`src/rtl/clock_pkg.sv`:
```
// Shared constants for the panel clock design: 100 MHz cycle counts, repeat-FSM
// state encoding and the bit positions of the panel inputs.
package clock_pkg;

  localparam int DEF_DB_CYCLES    = 1_000_000;
  localparam int DEF_REPEAT_DELAY = 50_000_000;
  localparam int DEF_REPEAT_RATE  = 10_000_000;
  localparam logic [7:0] DEF_REPEAT_MASK = 8'b0000_1100;

  localparam int S1_IDX  = 0;
  localparam int S2_IDX  = 1;
  localparam int S3_IDX  = 2;
  localparam int S4_IDX  = 3;
  localparam int S5_IDX  = 4;
  localparam int S6_IDX  = 5;
  localparam int S7_IDX  = 6;
  localparam int PB1_IDX = 7;

  typedef enum logic [1:0] {
    IDLE   = 2'd0,
    DELAY  = 2'd1,
    REPEAT = 2'd2
  } rpt_state_e;

  // Width of a counter that must hold values 0..max_count-1 (never narrower than 1 bit).
  function automatic int cnt_width(input int max_count);
    if (max_count > 1) return $clog2(max_count);
    return 1;
  endfunction

endpackage

```
`src/rtl/debounce_cell.sv`:
```
// One input line: two-flop synchroniser, stable-count debouncer and registered
// press/release pulses that coincide with the first cycle of the new level.
module debounce_cell
  import clock_pkg::*;
#(
  parameter int DB_CYCLES = DEF_DB_CYCLES
) (
  input  logic clk,
  input  logic rst,
  input  logic raw_in,
  output logic level_out,
  output logic press_pulse,
  output logic release_pulse
);

  localparam int DW = cnt_width(DB_CYCLES);
  localparam logic [DW-1:0] DB_LAST = DW'(DB_CYCLES - 1);

  logic [1:0]    sync_q, sync_d;
  logic [DW-1:0] cnt_q, cnt_d;
  logic          level_q, level_d;
  logic          press_q, press_d;
  logic          release_q, release_d;
  logic          s;

  assign s = sync_q[1];

  always_comb begin
    sync_d    = {sync_q[0], raw_in};
    cnt_d     = cnt_q;
    level_d   = level_q;
    // Any sample agreeing with the current level restarts the stability count.
    if (s == level_q) begin
      cnt_d = '0;
    end else if (cnt_q == DB_LAST) begin
      level_d = s;
      cnt_d   = '0;
    end else begin
      cnt_d = cnt_q + 1'b1;
    end
    press_d   = level_d & ~level_q;
    release_d = ~level_d & level_q;
  end

  always_ff @(posedge clk or negedge rst) begin
    if (!rst) begin
      sync_q    <= '0;
      cnt_q     <= '0;
      level_q   <= 1'b0;
      press_q   <= 1'b0;
      release_q <= 1'b0;
    end else begin
      sync_q    <= sync_d;
      cnt_q     <= cnt_d;
      level_q   <= level_d;
      press_q   <= press_d;
      release_q <= release_d;
    end
  end

  assign level_out     = level_q;
  assign press_pulse   = press_q;
  assign release_pulse = release_q;

endmodule

```
`src/rtl/input_conditioner.sv`:
```
// Panel input front end: per-line debounce cells plus an auto-repeat FSM on the
// lines selected by REPEAT_MASK; unselected lines repeat only their press pulse.
module input_conditioner
  import clock_pkg::*;
#(
  parameter int N_IN         = 8,
  parameter int DB_CYCLES    = DEF_DB_CYCLES,
  parameter int REPEAT_DELAY = DEF_REPEAT_DELAY,
  parameter int REPEAT_RATE  = DEF_REPEAT_RATE,
  parameter logic [N_IN-1:0] REPEAT_MASK = DEF_REPEAT_MASK
) (
  input  logic            clk,
  input  logic            rst,
  input  logic [N_IN-1:0] raw_in,
  output logic [N_IN-1:0] level_out,
  output logic [N_IN-1:0] press_pulse,
  output logic [N_IN-1:0] release_pulse,
  output logic [N_IN-1:0] repeat_pulse
);

  localparam int RW = cnt_width((REPEAT_DELAY > REPEAT_RATE) ? REPEAT_DELAY : REPEAT_RATE);
  localparam logic [RW-1:0] RD_LAST = RW'(REPEAT_DELAY - 1);
  localparam logic [RW-1:0] RR_LAST = RW'(REPEAT_RATE - 1);

  for (genvar i = 0; i < N_IN; i++) begin : g_line

    debounce_cell #(
      .DB_CYCLES(DB_CYCLES)
    ) u_cell (
      .clk          (clk),
      .rst          (rst),
      .raw_in       (raw_in[i]),
      .level_out    (level_out[i]),
      .press_pulse  (press_pulse[i]),
      .release_pulse(release_pulse[i])
    );

    if (REPEAT_MASK[i]) begin : g_rpt
      rpt_state_e    state_q, state_d;
      logic [RW-1:0] cnt_q, cnt_d;
      logic          rpt_d;

      // A released line always wins over a due repeat, so no pulse trails the release.
      always_comb begin
        state_d = state_q;
        cnt_d   = cnt_q;
        rpt_d   = 1'b0;
        case (state_q)
          IDLE: begin
            if (press_pulse[i]) begin
              rpt_d   = 1'b1;
              cnt_d   = '0;
              state_d = DELAY;
            end
          end
          DELAY: begin
            if (!level_out[i]) begin
              cnt_d   = '0;
              state_d = IDLE;
            end else if (cnt_q == RD_LAST) begin
              rpt_d   = 1'b1;
              cnt_d   = '0;
              state_d = REPEAT;
            end else begin
              cnt_d = cnt_q + 1'b1;
            end
          end
          REPEAT: begin
            if (!level_out[i]) begin
              cnt_d   = '0;
              state_d = IDLE;
            end else if (cnt_q == RR_LAST) begin
              rpt_d = 1'b1;
              cnt_d = '0;
            end else begin
              cnt_d = cnt_q + 1'b1;
            end
          end
          default: begin
            cnt_d   = '0;
            state_d = IDLE;
          end
        endcase
      end

      always_ff @(posedge clk or negedge rst) begin
        if (!rst) begin
          state_q <= IDLE;
          cnt_q   <= '0;
        end else begin
          state_q <= state_d;
          cnt_q   <= cnt_d;
        end
      end

      assign repeat_pulse[i] = rpt_d;
    end else begin : g_direct
      assign repeat_pulse[i] = press_pulse[i];
    end

  end

endmodule

```
`config.mk`:
```
export PLATFORM = asap7
export DESIGN_NAME = input_conditioner
export DESIGN_NICKNAME = d
export VERILOG_FILES = /design/src/rtl/clock_pkg.sv /design/src/rtl/debounce_cell.sv /design/src/rtl/input_conditioner.sv
export SDC_FILE = /design/constraint.sdc
export NUM_CORES = 1
export LEC_CHECK = 0
export BUFFER_PORTS_ARGS = -buffer_cell BUFx2_ASAP7_75t_R
export CAP_MARGIN = 15
export CORE_UTILIZATION = 60
export CORNER = BC
export CTS_BUF_LIST = BUFx16f_ASAP7_75t_R
export DETAILED_ROUTE_END_ITERATION = 6
export PLACE_DENSITY_LB_ADDON = 0.12
export SLEW_MARGIN = 20
export SYNTH_ARGS = -nofsm -noshare
export SYNTH_HDL_FRONTEND = slang
export SYNTH_SLANG_ARGS = --single-unit
export TNS_END_PERCENT = 1
```
`constraint.sdc`:
```
# times in ps, capacitances in fF
create_clock -name clk -period 300 [get_ports clk]
set_clock_uncertainty 10 [all_clocks]
set_input_delay 75 -clock clk [delete_from_list [all_inputs] [get_ports clk]]
set_output_delay 75 -clock clk [all_outputs]
set_load 10 [all_outputs]
```
==> flow_summary.json <==
{
  "cp_common_cell": "OR4x1",
  "grt_max_degree": 55,
  "start_util": 0.609,
  "cts_hold_buf": 0,
  "ys_top_cells_by_count": "DFFASRHQNx1 (256), AND3x1 (150), NAND2x1 (112)",
  "post-route-min-period_ps": 321,
  "yosysMostFrequentCell": "DFFASRHQNx1",
  "htree_levels": 1,
  "drv_slew": 0,
  "hold_viol_final": 0,
  "dr.pass1.iters": 4,
  "async_flop_share": 1.00,
  "hpwlAfterDp_mm": 1.97,
  "syn_area_um2": 184,
  "required_ps": 215,
  "ios": 42,
  "yosys_warnings": 1,
  "ir_worst_vdd_uv": 4680,
  "drcViolationCount": 0,
  "post-route-period-util": 1.07,
  "synth_top_area_frac": 0.528,
  "fp.dieArea_um2": 380,
  "ctsRootBufferMaster": "BUFx16f",
  "setup_viol": 2,
  "p_leak_nw": 95.7,
  "cp-end-kind": "output pin",
  "fin_hold_ws_ps": 9.64,
  "critPathArrivalTime_ps": 236,
  "m3_length_mm": 1.45,
  "fill_cells": 1578,
  "holdCritPathClass": "in2reg",
  "grt_pass1_wl_mm": 4.80,
  "core-area_um2": 301,
  "status": "complete, but fails checks",
  "synth.avg_cell_area_um2": 0.155,
  "seq_area_frac_synth": 0.528,
  "ys_ff_latch": 256,
  "grt_pass1_vias": 10500,
  "cp-start-kind": "flop",
  "die_width_um": 19.5,
  "rsz0062_at_grt": "yes",
  "fmax_mhz": 3120,
  "setup_ws_ps": -20.9,
  "max_slew.worst_pin.slew_ps": 132,
  "ys.flop_type": "DFFASRHQNx1",
  "yosysUniqueCellTypes": 31,
  "netlist.top_cell.by_area": "DFFASRHQNx1",
  "cp_max_fo": 2,
  "worst-path-buf-inv": 1,
  "wl_m4_um": 222,
  "grt_usage": 0.0897,
  "syn_inst": 1185,
  "wl_per_cell_um": 1.76,
  "ant_nets": 0,
  "grt_overflow_total": 0,
  "num_antenna_cells": 0,
  "wl_m2_mm": 1.10,
  "cts.sinks": 256,
  "area_delta_synth_final_pct": 12.0,
  "pwr_density_cell_nw_per_um2": 8620,
  "path_cells": "OR4x1, OR5x1, OR4x1, OA21x2, OAI21x1, BUFx6f",
  "clk_pin_slew_ps": 13,
  "fp.dieH_um": 19.5,
  "fin_nets": 1481,
  "cpPeakStageDelay_ps": 44,
  "vias_per_cell": 7.22,
  "clockBufferDepth": 3,
  "std_cell_rows": 64,
  "dr.max_layer_used": "M5",
  "io_buffer_count": 41,
  "wirelength_mm": 2.83,
  "clk_latency_ps": 54,
  "path_class": "reg2out",
  "dpl_worst_slack_ps": 9.93,
  "drt_iter0_markers": 401,
  "drv_cap": 0,
  "relSlewSlack": 0.589,
  "violations": "setup timing",
  "via_count": 11600,
  "synthTopCellsByArea": "DFFASRHQNx1 (53%), AND3x1 (7.1%), NAND2x1 (5.3%)",
  "path_delay_family": "simple AND/OR/NAND/NOR gates",
  "tritoncts": "built",
  "place.gp.congestion": 0.539,
  "crit_path_top_delay_cell": "DFFASRHQNx1",
  "numCtsBuffers": 15,
  "drive_gt1_frac": 0.209
}
## power by group
group          switching [mW]  internal [mW]  leakage [nW]
clock                   0.437          0.467          5.17
sequential             0.0177          0.745          25.9
combinational          0.0781         0.0297          64.6
## sequential cells by signal (all words and copies together), names as in the netlist
name                         count
g_line.g_rpt.state_q             4
g_line.g_rpt.cnt_q              52
g_line.u_cell.cnt_q            160
g_line.u_cell.level_out          8
g_line.u_cell.press_pulse        8
g_line.u_cell.release_pulse      8
g_line.u_cell.sync_q            16
## kinds of logic after synthesis
| kind of cell | after synthesis | synth area share |
|---|---|---|
| and+or+nand+nor | 586 | 0.294 |
| DFF | 256 | 0.528 |
| buffers and inverters | 160 | 0.0503 |
| AOI/OAI and AO/OA | 125 | 0.0772 |
| xor gates and xnor gates | 57 | 0.0498 |
| other | 1 | 0.000238 |
## worst paths after layout
check,start,to,slack (ps),depth (start not counted)
worst min-delay path,raw_in[5],g_line[5].u_cell.sync_q[0],10,1
worst max register to register,g_line[2].g_rpt.cnt_q[1],g_line[2].g_rpt.cnt_q[17],27,7
worst max-delay path,g_line[3].g_rpt.cnt_q[0],repeat_pulse[3],-21,6
worst min register to register,g_line[4].u_cell.sync_q[0],g_line[4].u_cell.sync_q[1],18,1
min in group asynchronous,rst,g_line[6].u_cell.cnt_q[0],19,1
max in group asynchronous,rst,g_line[2].g_rpt.cnt_q[15],184,2
## layout by cell type, fill, tap and decap left out, drive strengths merged
cell type    n
DFFASRHQN  256
INV        102
NAND2      112
TIEHI      256
AO22         1
NAND3        1
AND3       151
OR3         91
OAI21       58
AND4        19
XOR2        44
AO32         5
BUF         97
OA21        26
AOI21        1
OR4         51
AND2        47
AND5         8
XNOR2       13
OR5         32
OA211       29
AOI211       1
AO21         4
NOR3         6
NOR2        26
OR2         42
## final cells by class
cell class                 instances  area [um2]  area share
clock buffer                      15        4.81      0.0234
clock inverter                    10       0.539     0.00262
inverter                          92        4.02      0.0196
multi-input combinational        768        77.3       0.376
sequential                       256        97.0       0.472
tap                              128        3.73      0.0181
tie                              256        11.2      0.0544
timing repair buffer              82        7.06      0.0343
## metal layers
layer  track usage  vias to the layer above
M1               -                     4391
M2           0.229                     6584
M3           0.183                      574
M4          0.0144                       51
M5          0.0133                        0
M6               0                        0
M7               0                        -
## stage by stage
step | TNS (ps) | cells | power (mW) | utilization | area, um2
floorplan | 0 | 1440 | 0.852 | - | 195
global placement | 0 | 1569 | 0.886 | 0.661 | 199
detailed placement | 0 | 1569 | 0.888 | 0.661 | 199
CTS | -50.8 | 1601 | 1.79 | 0.681 | 205
global route | -55.1 | 1607 | 1.83 | 0.683 | 206
finish | -39.4 | 1607 | 1.77 | 0.683 | 206
## what timing repair did
action / in CTS / in global routing
endpoints found under the setup margin: 2 / 2
resized for setup: 5 / 2
hold endpoints to repair: 0 / 0
gates cloned: 0 / 0
pin swaps: 9 / 7
setup buffers: 7 / 6
(Power assumes the default switching activity.)
